$ cat src/rtl/uart_tx.sv
`default_nettype none
// ============================================================================
// Module   : uart_tx
// Purpose  : Double-buffered 8-bit UART transmitter (start, 8 data LSB first,
//            parity, stop) clocked by the 16x oversampling clock mclkx16.
// Revision : 1.0  initial release
// ============================================================================
module uart_tx #(
  parameter int OVERSAMPLE = 16,
  parameter int PARITY_ODD = 1
) (
  input  logic       mclkx16,
  input  logic       reset,
  input  logic       write,
  input  logic [7:0] data,
  output logic       tx,
  output logic       txrdy,
  output logic       txbusy
);

  localparam int                 c_div_w    = (OVERSAMPLE > 2) ? $clog2(OVERSAMPLE) : 1;
  localparam logic [c_div_w-1:0] c_div_last = c_div_w'(OVERSAMPLE - 1);
  localparam logic [c_div_w-1:0] c_div_one  = c_div_w'(1);

  typedef enum logic [2:0] {
    S_IDLE   = 3'd0,
    S_START  = 3'd1,
    S_DATA   = 3'd2,
    S_PARITY = 3'd3,
    S_STOP   = 3'd4
  } state_t;

  state_t             r_state, w_state_n;
  logic [7:0]         r_thr, w_thr_n;
  logic               r_thr_full, w_thr_full_n;
  logic [7:0]         r_tsr, w_tsr_n;
  logic               r_par, w_par_n;
  logic [c_div_w-1:0] r_div, w_div_n;
  logic [2:0]         r_bitcnt, w_bitcnt_n;
  logic               r_tx, w_tx_n;
  logic               r_busy, w_busy_n;
  logic               w_wrap;
  logic               w_load;

  assign w_wrap = (r_div == c_div_last);
  // A write only becomes visible to the transfer check one edge later,
  // because the transfer looks at the registered full flag.
  assign w_load = r_thr_full && ((r_state == S_IDLE) || ((r_state == S_STOP) && w_wrap));

  always_comb begin
    w_state_n    = r_state;
    w_thr_n      = r_thr;
    w_thr_full_n = r_thr_full;
    w_tsr_n      = r_tsr;
    w_par_n      = r_par;
    w_bitcnt_n   = r_bitcnt;
    w_div_n      = ((r_state == S_IDLE) || w_wrap) ? '0 : (r_div + c_div_one);
    w_tx_n       = 1'b1;

    case (r_state)
      S_IDLE: ;
      S_START: begin
        if (w_wrap) begin
          w_state_n  = S_DATA;
          w_bitcnt_n = 3'd0;
        end
      end
      S_DATA: begin
        if (w_wrap) begin
          if (r_bitcnt == 3'd7) w_state_n  = S_PARITY;
          else                  w_bitcnt_n = r_bitcnt + 3'd1;
        end
      end
      S_PARITY: begin
        if (w_wrap) w_state_n = S_STOP;
      end
      S_STOP: begin
        if (w_wrap) w_state_n = S_IDLE;
      end
      default: w_state_n = S_IDLE;
    endcase

    if (w_load) begin
      w_state_n    = S_START;
      w_div_n      = '0;
      w_tsr_n      = r_thr;
      w_par_n      = (PARITY_ODD != 0) ? ~^r_thr : ^r_thr;
      w_thr_full_n = 1'b0;
    end else if (write && !r_thr_full) begin
      w_thr_n      = data;
      w_thr_full_n = 1'b1;
    end

    // Output level is decided from the next state so tx can come straight off a flop.
    case (w_state_n)
      S_START:  w_tx_n = 1'b0;
      S_DATA:   w_tx_n = w_tsr_n[w_bitcnt_n];
      S_PARITY: w_tx_n = w_par_n;
      default:  w_tx_n = 1'b1;
    endcase

    w_busy_n = (w_state_n != S_IDLE);
  end

  always_ff @(posedge mclkx16) begin
    if (reset) begin
      r_state    <= S_IDLE;
      r_thr      <= 8'h00;
      r_thr_full <= 1'b0;
      r_tsr      <= 8'h00;
      r_par      <= 1'b0;
      r_div      <= '0;
      r_bitcnt   <= 3'd0;
      r_tx       <= 1'b1;
      r_busy     <= 1'b0;
    end else begin
      r_state    <= w_state_n;
      r_thr      <= w_thr_n;
      r_thr_full <= w_thr_full_n;
      r_tsr      <= w_tsr_n;
      r_par      <= w_par_n;
      r_div      <= w_div_n;
      r_bitcnt   <= w_bitcnt_n;
      r_tx       <= w_tx_n;
      r_busy     <= w_busy_n;
    end
  end

  assign tx     = r_tx;
  assign txrdy  = ~r_thr_full;
  assign txbusy = r_busy;

endmodule
`default_nettype wire
$ cat config.mk
export PLATFORM = asap7
export DESIGN_NAME = uart_tx
export DESIGN_NICKNAME = d
export VERILOG_FILES = /design/src/rtl/uart_tx.sv
export SDC_FILE = /design/constraint.sdc
export NUM_CORES = 1
export LEC_CHECK = 0
export BUFFER_PORTS_ARGS = -buffer_cell BUFx2_ASAP7_75t_R
export CAP_MARGIN = 10
export CORE_MARGIN = 1
export CORE_UTILIZATION = 50
export CORNER = WC
export CTS_CLUSTER_DIAMETER = 15
export DETAILED_ROUTE_END_ITERATION = 8
export PLACE_DENSITY_LB_ADDON = 0.1
export SETUP_SLACK_MARGIN = 50.0
export SLEW_MARGIN = 25
export SYNTH_ARGS = -nofsm -noshare
export SYNTH_HDL_FRONTEND = slang
export SYNTH_SLANG_ARGS = --single-unit
$ cat constraint.sdc
# times in ps, capacitances in fF
create_clock -name mclkx16 -period 710 [get_ports mclkx16]
set_input_delay 106.5 -clock mclkx16 [delete_from_list [all_inputs] [get_ports mclkx16]]
set_output_delay 106.5 -clock mclkx16 [all_outputs]
set_load 10 [all_outputs]
=== Word level (Yosys, flattened, before mapping) ===
Index checks and enable logic that the tools add are counted.

* Register bits: 30
* Latch bits: 0
* RAM bits: 0
* Bits in read-only memories: 0
* Input port bits: 11
* Output and inout port bits: 3
* Logic and storage cells: 51
* Memories kept: 0

* Add/subtract/negate cells: 2
* Multipliers: 0
* Divide/modulo/power cells: 0
* Order comparisons: 1
* Equality and inequality tests: 9
* Shifts and indexed selects: 0
* Mux-type cells: 16
* Bitwise gates (word level): 2
* Reductions and logical operators: 12

{| class="wikitable"
|+ Operators with widths
! kind !! number
|-
| 2-to-1 mux 3 bit || 9
|-
| case mux 3 bit (5 select lines) || 1
|-
| equality test 3 x 2 -> 1 bit, second input constant || 4
|-
| 2-to-1 mux 8 bit || 1
|-
| XNOR reduction 8 bit || 1
|-
| equality test 3 x 1 -> 1 bit, second input constant || 2
|-
| equality test 3 bit, second input constant || 2
|-
| case mux 3 bit (2 select lines) || 1
|-
| adder 4 x 1 -> 4 bit, second input constant || 1
|-
| equality test 4 bit, second input constant || 1
|-
| less-than comparator 3 x 4 -> 1 bit, second input constant || 1
|-
| adder 3 x 1 -> 3 bit, second input constant || 1
|-
| binary-select mux 1 bit (select 3 bit) || 1
|-
| logical AND 1 bit || 3
|-
| zero test 3 bit || 1
|-
| case mux 1 bit (3 select lines) || 1
|-
| nonzero test 3 bit || 1
|-
| OR reduction 3 bit || 1
|-
| logical OR 1 bit || 2
|-
| 2-to-1 mux 1 bit || 2
|-
| NOT 1 bit || 2
|-
| AND reduction 2 bit || 1
|-
| OR reduction 2 bit || 1
|-
| zero test 1 bit || 1
|}

=== Logic depth before layout (Yosys ltp) ===
Gate-level depths: netlist (run 1).

* Word-level depth: 8
* Depth in mapped cells: 9
* Mapped depth without buffers: 7

=== Least setup slack after synthesis (run 1) ===
No wires, ideal clock.

* Path type: register to register
* Start point: reg r_div[0]
* End point: reg r_tx (netlist: tx)
* Library setup time: 9.2 ps
* Arrival: 501.5 ps
* Required time: 700.8 ps
* Slack: 199.4 ps
* Stages on the path, launching flop included: 9
* Buffers on the path: 1
* Period minus slack after synthesis: 510.6 ps
* Cell sequence: DFFHQNx1 -> OR4x2 -> BUFx6f -> OR4x1 -> AO32x1 -> AO21x1 -> OR3x1 -> OA211x2 -> AO21x2

* Longest elaborated chain between the ends: 8
* Elaborated cells between the ends (all ways): 21
* Classes of those cells: eq/ne: 4; mux: 14; reduce/logical: 3

{| class="wikitable"
|+ RTL lines
! element !! RTL line !! source
|-
| from (decl) || 38 || <nowiki>logic [c_div_w-1:0] r_div, w_div_n;</nowiki>
|-
| from (signal assigned) || 122 || <nowiki>r_div <= w_div_n;</nowiki>
|-
| equality test 4 bit (*) || 45 || <nowiki>assign w_wrap = (r_div == c_div_last);</nowiki>
|-
| logical AND 1 bit || 48 || <nowiki>assign w_load = r_thr_full && ((r_state == S_IDLE) || ((r_state == S_STOP) && w_wrap));</nowiki>
|-
| logical OR 1 bit || 48 ||
|-
| logical AND 1 bit || 48 ||
|-
| 2-to-1 mux 8 bit || 83 || <nowiki>if (w_load) begin</nowiki>
|-
| binary-select mux 1 bit (select 3 bit) || 97 || <nowiki>S_DATA: w_tx_n = w_tsr_n[w_bitcnt_n];</nowiki>
|-
| 2-to-1 mux 1 bit (not written as such) || 97 ||
|-
| case mux 1 bit (3 select lines) (*) || 95 || <nowiki>case (w_state_n)</nowiki>
|-
| to (signal assigned) || 124 || <nowiki>r_tx <= w_tx_n;</nowiki>
|-
| to (decl) || 40 || <nowiki>logic r_tx, w_tx_n;</nowiki>
|}

Mark *: on every way between the ends. The rest lies on a longest branch, timed or not. The select of a mux whose other input is x is not followed.
A chain may end at the register's enable or synchronous reset.

=== Final worst setup path (run 1) ===
Same ends and word-level chain as after synthesis.

==> flow_summary_export.csv, run 1 <==
group,metric,value,unit
yosys,syn_area_per_cell,0.1333,um2
yosys,yosysWarningCount,1,
final_layout,postLayoutCellArea,24.28,um2
floorplanning,coreArea,43.74,um2
power,fin_total_pwr,0.00008424,W
drt,m4_length,29,um
yosys,synth.most_common_cell,"DFFHQNx1",
final_layout,area_delta_synth_final,5.245,%
final_layout,nNetsFinal,183,
critical_path,critPathTopFamily,"simple AND/OR/NAND/NOR gates",
global_routing,grt-ovfl-total,0,
timing,grt_setup_unrepaired,"false",
critical_path,required,782,ps
drt,drt_iter0_markers,20,
drt,viasPerCell,6.749,
global_routing,grt_usage,6.251,%
critical_path,start_kind,"flip-flop",
worst_hold_path,holdPathEnd,"r_tsr[2]$_SDFF_PP0_",
floorplanning,ios,14,
floorplanning,dieArea,77.28,um2
timing,hold_viol,0,
clocking,htree_levels,2,
critical_path,crit_top_cell,"OR4x2",
drt,drtPass1Iterations,4,
critical_path,cp-startpoint,"r_div[0]$_SDFF_PP0_",
critical_path,r2r_slack,140,ps
clocking,cts_buffer_depth,2,
flow_run,max-cap-violations,0,
clocking,cts_tree,"done",
yosys,async_flop_share,0,%
final_layout,drive_above_1_share,33.33,%
yosys,synth_seq_cells,30,
critical_path,crit_fanout,12,
power,p_per_area,3470,nW/um2
timing,period_share,80.26,%
placed_design,gp_congestion,0.5175,
clocking,cts_setup_buffers,0,
critical_path,r2r_end,"tx$_SDFF_PP1_",
critical_path,reg2reg_depth,7,
clocking,clk_pin_slew,41,ps
critical_path,critPathCaptureType,"flip-flop",
timing,clock_skew,5.218,ps
clocking,cts_root_buffer,"BUFx2",
global_routing,grt_max_degree,18,
floorplanning,rows,24,
yosys,synthFlopType,"DFFHQNx1",
final_layout,final_core_util,55.50,%
timing,worst_pin_slew,223.2,ps
timing,setup_violations,0,
critical_path,cp_num_buf_inv,0,
clocking,clkLatencyLatePin,73,ps
critical_path,critical_path_arrival,641,ps
yosys,yosysTopAreaCell,"DFFHQNx1",
floorplanning,dieWidth,8.791,um
clocking,hold_buffers,0,
timing,min_period,569.8,ps
clocking,cts-resized-gates,0,
critical_path,critical_path_class,"flip-flop to flip-flop",
yosys,netlist.area_leader.share,37.93,%
critical_path,slowest_stage,"AOI211x1",
power,p_leak,256.3,nW
drt,vias,1478,
clocking,cts_num_sinks,30,
run_status,status,"finished, final reports clean",
final_layout,n_antenna_cell,0,
critical_path,regToRegStartpoint,"r_div[0]$_SDFF_PP0_",
clocking,cts_made_buffers,5,
drt,dr_wl_m3,179,um
global_routing,grt_pass1_vias,1408,
timing,slew_viol_final,0,
global_routing,grt_pass1_wl,610,um
placed_design,place_area,23.79,um2
drt,ant_nets,0,
worst_hold_path,hold_class,"input pin to flip-flop",
drt,drc,0,
timing,max-slew-margin-rel,30.26,%
critical_path,path_cells,"OR4x2 > AOI211x1 > NAND2x1 > AND4x1 > OR4x2 > OA211x2 > AO21x2",
yosys,synthTopCellsByArea,"DFFHQNx1, NAND2x1, BUFx2",
placed_design,hpwlAfterDp,268.8,um
drt,wl_m2,145,um
timing,final.setup.tns,0,ps
critical_path,slowest_delay,116,ps
yosys,syn_inst,173,
power,vdd_drop_max,0.7165,mV
worst_hold_path,hold_depth,2,
floorplanning,die_height,8.791,um
timing,max_freq,1.755,GHz
yosys,syn_area,23.07,um2
yosys,synth_nets,184,
yosys,synth_cell_type_count,29,
worst_hold_path,hold_start,"reset",
drt,wl_per_cell,1.658,um
floorplanning,start_util,52.73,%
yosys,yosysSeqAreaShare,37.93,%
placed_design,io_buffers,13,
yosys,ys_top_cells_by_count,"DFFHQNx1, NAND2x1, BUFx2",
drt,totalWireLength,363,um
cell usage in the layout (no fill, tap or decap):
| master | count |
|---|---|
| AND5x1 | 1 |
| INVx2 | 1 |
| AOI221x1 | 2 |
| AO211x2 | 1 |
| NOR2x1 | 8 |
| AND3x1 | 10 |
| AO21x1 | 9 |
| AND2x2 | 9 |
| OA211x2 | 11 |
| OR4x2 | 3 |
| OR4x1 | 3 |
| OR5x1 | 1 |
| DFFHQNx1 | 30 |
| XNOR2x2 | 7 |
| AOI211x1 | 7 |
| OR3x1 | 4 |
| AO22x1 | 1 |
| AO221x1 | 1 |
| XOR2x2 | 2 |
| AO32x1 | 1 |
| NAND2x1 | 22 |
| BUFx4f | 1 |
| AND4x1 | 3 |
| AO21x2 | 1 |
| OAI21x1 | 2 |
| BUFx2 | 18 |
| INVx1 | 9 |
| OA21x2 | 3 |
per-stage QoR:
| step | setup WS, ps | hold WS (ps) | std cells |
|---|---|---|---|
| floorplan | 199.4 | 86.20 | 173 |
| global placement | 157.3 | 90.09 | 213 |
| detailed placement | 146.6 | 92.31 | 213 |
| CTS | 140.8 | 69.85 | 219 |
| global route | 124.7 | 66.06 | 219 |
| finish | 140.2 | 71.33 | 219 |
worst max-delay path by stage:
stage | end | slack (ps) | cells past startpoint
final | tx$_SDFF_PP1_ | 140 | 7
after global routing | tx$_SDFF_PP1_ | 125 | 7
after global placement | tx$_SDFF_PP1_ | 157 | 7
after floorplan | tx$_SDFF_PP1_ | 199 | 8
after detailed placement | tx$_SDFF_PP1_ | 147 | 7
after CTS | tx$_SDFF_PP1_ | 141 | 7
layout make-up:
type	count	area [um2]
inverters	10	0.4520
flip-flops and latches	30	8.748
well taps	48	1.400
clock buffers	6	0.4811
repair buffers	13	0.9477
multi-input cells	112	12.25
fillers	220	19.46
kinds of logic (layout without fill, tap and decap cells):
| logic type | after synthesis | count (layout) | share of synthesized area (%) |
|---|---|---|---|
| XOR/XNOR | 9 | 9 | 6.258 |
| AO/OA/AOI/OAI | 39 | 39 | 21.55 |
| flip-flops | 30 | 30 | 37.93 |
| buffers and inverters | 31 | 29 | 8.976 |
| AND/OR/NAND/NOR | 64 | 64 | 25.28 |
worst register-to-register path, stage delays in order (launching register included):
cell and delay (ps):
DFFHQNx1 109, OR4x2 108, AOI211x1 118, NAND2x1 39
AND4x1 36, OR4x2 66, OA211x2 55, AO21x2 38
per-layer routing:
| layer | track usage [%] | part of all wire, % |
|---|---|---|
| M3 | 12.70 | 49 |
| M4 | 2.949 | 8.0 |
| M6 | 0 | 0 |
| M5 | 2.132 | 2.5 |
| M2 | 12.64 | 40 |
| M7 | 0 | 0 |
report_power, final:
part	switching, W	internal [W]
Clock	0.0000122	0.00000761
Combinational	0.00000873	0.00000999
Sequential	0.00000242	0.0000430
state kept, by name, indices dropped and copies added, names as in the netlist:
signal	count
r_par	1
r_bitcnt	3
txbusy	1
r_tsr	8
r_state	3
tx	1
r_thr_full	1
r_div	4
r_thr	8
Note: power is estimated with default switching activity, not from simulation.
==> run 2: changes to the inputs <==
Clock period 710 ps to 470 ps, I/O delays scaled along.
==> run 2 against run 1 <==
  * Utilization is 11 points higher
  * Highest routed layer unchanged
  * Critical path type unchanged
  * Flip-flop and latch count stayed put
  * The flow now finishes with violations (negative setup slack)
  * Combinational power is 88% higher
  * Total power is 90% higher
  * Sequential power is 49% higher
==> flow_summary_export.csv, run 2 (synthesized netlist as in run 1, its figures left out) <==
group,metric,value,unit
global_routing,grt_pass1_vias,1642,
clocking,clkLatencyLatePin,75,ps
placed_design,io_buffers,13,
timing,max_freq,2.080,GHz
final_layout,final_cell_mix,"BUFx2, DFFHQNx1, NAND2x1",
clocking,cts_num_sinks,30,
power,p_per_area,5504,nW/um2
drt,totalWireLength,411,um
critical_path,cp-startpoint,"r_div[0]$_SDFF_PP0_",
timing,setup_violations,1,
drt,drc,0,
floorplanning,start_util,52.73,%
clocking,cts_buffer_depth,2,
global_routing,grt-ovfl-total,0,
final_layout,drive_above_1_share,50.00,%
timing,slew_viol_final,0,
clocking,cts_made_buffers,5,
placed_design,hpwlAfterDp,315.2,um
critical_path,reg2reg_depth,7,
timing,worst_slack,-10.85,ps
critical_path,critical_path_arrival,552,ps
clocking,cts_tree,"done",
floorplanning,dieArea,77.28,um2
floorplanning,dieWidth,8.791,um
critical_path,required,542,ps
power,vdd_drop_max,1.218,mV
clocking,htree_levels,2,
timing,clock_skew,7.973,ps
timing,max-slew-margin-rel,66.78,%
global_routing,grt_max_degree,17,
floorplanning,ios,14,
clocking,clk_pin_slew,49,ps
critical_path,r2r_end,"tx$_SDFF_PP1_",
floorplanning,die_height,8.791,um
final_layout,layout_commonest_cell,"BUFx2",
timing,final.setup.tns,-10.85,ps
critical_path,critPathCaptureType,"flip-flop",
timing,timing.hold.ws,30.98,ps
timing,grt_setup_unrepaired,"true",
critical_path,crit_path_end,"tx$_SDFF_PP1_",
critical_path,start_kind,"flip-flop",
timing,worst_pin_slew,106.3,ps
final_layout,fillCellCount,249,
global_routing,grt_usage,7.016,%
critical_path,regToRegStartpoint,"r_div[0]$_SDFF_PP0_",
drt,wl_per_cell,1.534,um
power,p_leak,361.1,nW
final_layout,area_delta_synth_final,25.85,%
drt,ant_nets,0,
floorplanning,rows,24,
critical_path,r2r_slack,-11,ps
flow_run,max-cap-violations,0,
floorplanning,coreArea,43.74,um2
critical_path,crit_fanout,7,
drt,viasPerCell,6.343,
clocking,cts_root_buffer,"BUFx2",
final_layout,nNetsFinal,230,
timing,period_share,102.3,%
worst_hold_path,hold_class,"input pin to flip-flop",
drt,drtPass1Iterations,4,
timing,min_period,480.9,ps
run_status,status,"finished, violations left",
placed_design,gp_congestion,0.5887,
run_status,violations,"negative setup slack",
critical_path,critical_path_class,"flip-flop to flip-flop",
timing,hold_viol,0,
final_layout,largestRegisters,"r_thr x8, r_tsr x8, r_div x4",
drt,vias,1700,
global_routing,grt_pass1_wl,691,um
drt,drt_iter0_markers,29,
final_layout,n_antenna_cell,0,
-- run 2: worst min path at each step --
stage,slack (ps),startpoint,endpoint,depth (start not counted)
after detailed placement,91,r_par$_SDFF_PP0_,r_par$_SDFF_PP0_,1
after global placement,90,r_par$_SDFF_PP0_,r_par$_SDFF_PP0_,1
after global routing,27,reset,r_tsr[4]$_SDFF_PP0_,2
after floorplan,86,r_par$_SDFF_PP0_,r_par$_SDFF_PP0_,1
after CTS,29,reset,r_tsr[0]$_SDFF_PP0_,2
final,31,reset,r_tsr[0]$_SDFF_PP0_,2
-- run 2: through the flow --
stage               setup slack, ps  instances  utilization [%]  cell area [um2]   power (W)
finish                       -10.85        268            66.37            29.03   0.0001598
floorplan                    -40.64        173                -            23.14  0.00009807
CTS                          -7.641        266            65.87            28.81   0.0001597
detailed placement           -10.74        249            60.90            26.64   0.0001039
global placement            -0.2434        249            60.90            26.64   0.0001035
global route                 -19.47        268            66.37            29.03   0.0001635
-- run 2: critical path, cell delays in order, from the launching register on --
cell and delay, ps:
DFFHQNx1 90, OR4x2 92, OR4x1 63, AO32x1 59, AO21x1 40, OR3x1 41, OA211x2 53, AO21x2 37
-- run 2: area by class of cell --
type                            instances  area (um2)  area share (%)
Timing Repair Buffer                   59       4.680           16.12
Multi-Input combinational cell        113       12.63           43.50
Inverter                               10      0.4520           1.557
Clock buffer                            8       1.123           3.867
Sequential cell                        30       8.748           30.14
Tap cell                               48       1.400           4.822
-- run 2: routing by layer --
| metal | vias to the layer above | global-route usage, % | routed length, um |
|---|---|---|---|
| M1 | 687 | - | - |
| M2 | 922 | 14.81 | 161 |
| M3 | 77 | 14.43 | 207 |
| M4 | 14 | 2.520 | 31 |
| M5 | 0 | 2.189 | 11 |
| M6 | 0 | 0 | 0 |
| M7 | - | 0 | 0 |
-- run 2: timing repair --
item                                    CTS  global route
endpoints found under the hold margin     0             0
gates resized for setup                   5             2
gates cloned                              1             0
pin swaps                                11             5
setup buffers                             8             2
hold buffers                              0             0
endpoints found under the setup margin    3             3
-- run 2: power by group --
| group | internal [W] | leakage (nW) | total (W) | switching (W) |
|---|---|---|---|---|
| Sequential | 0.0000649 | 81.3 | 0.0000680 | 0.00000303 |
| Combinational | 0.0000197 | 259 | 0.0000355 | 0.0000156 |
| Clock | 0.0000351 | 20.7 | 0.0000563 | 0.0000212 |
| Total | 0.000120 | 361 | 0.000160 | 0.0000398 |
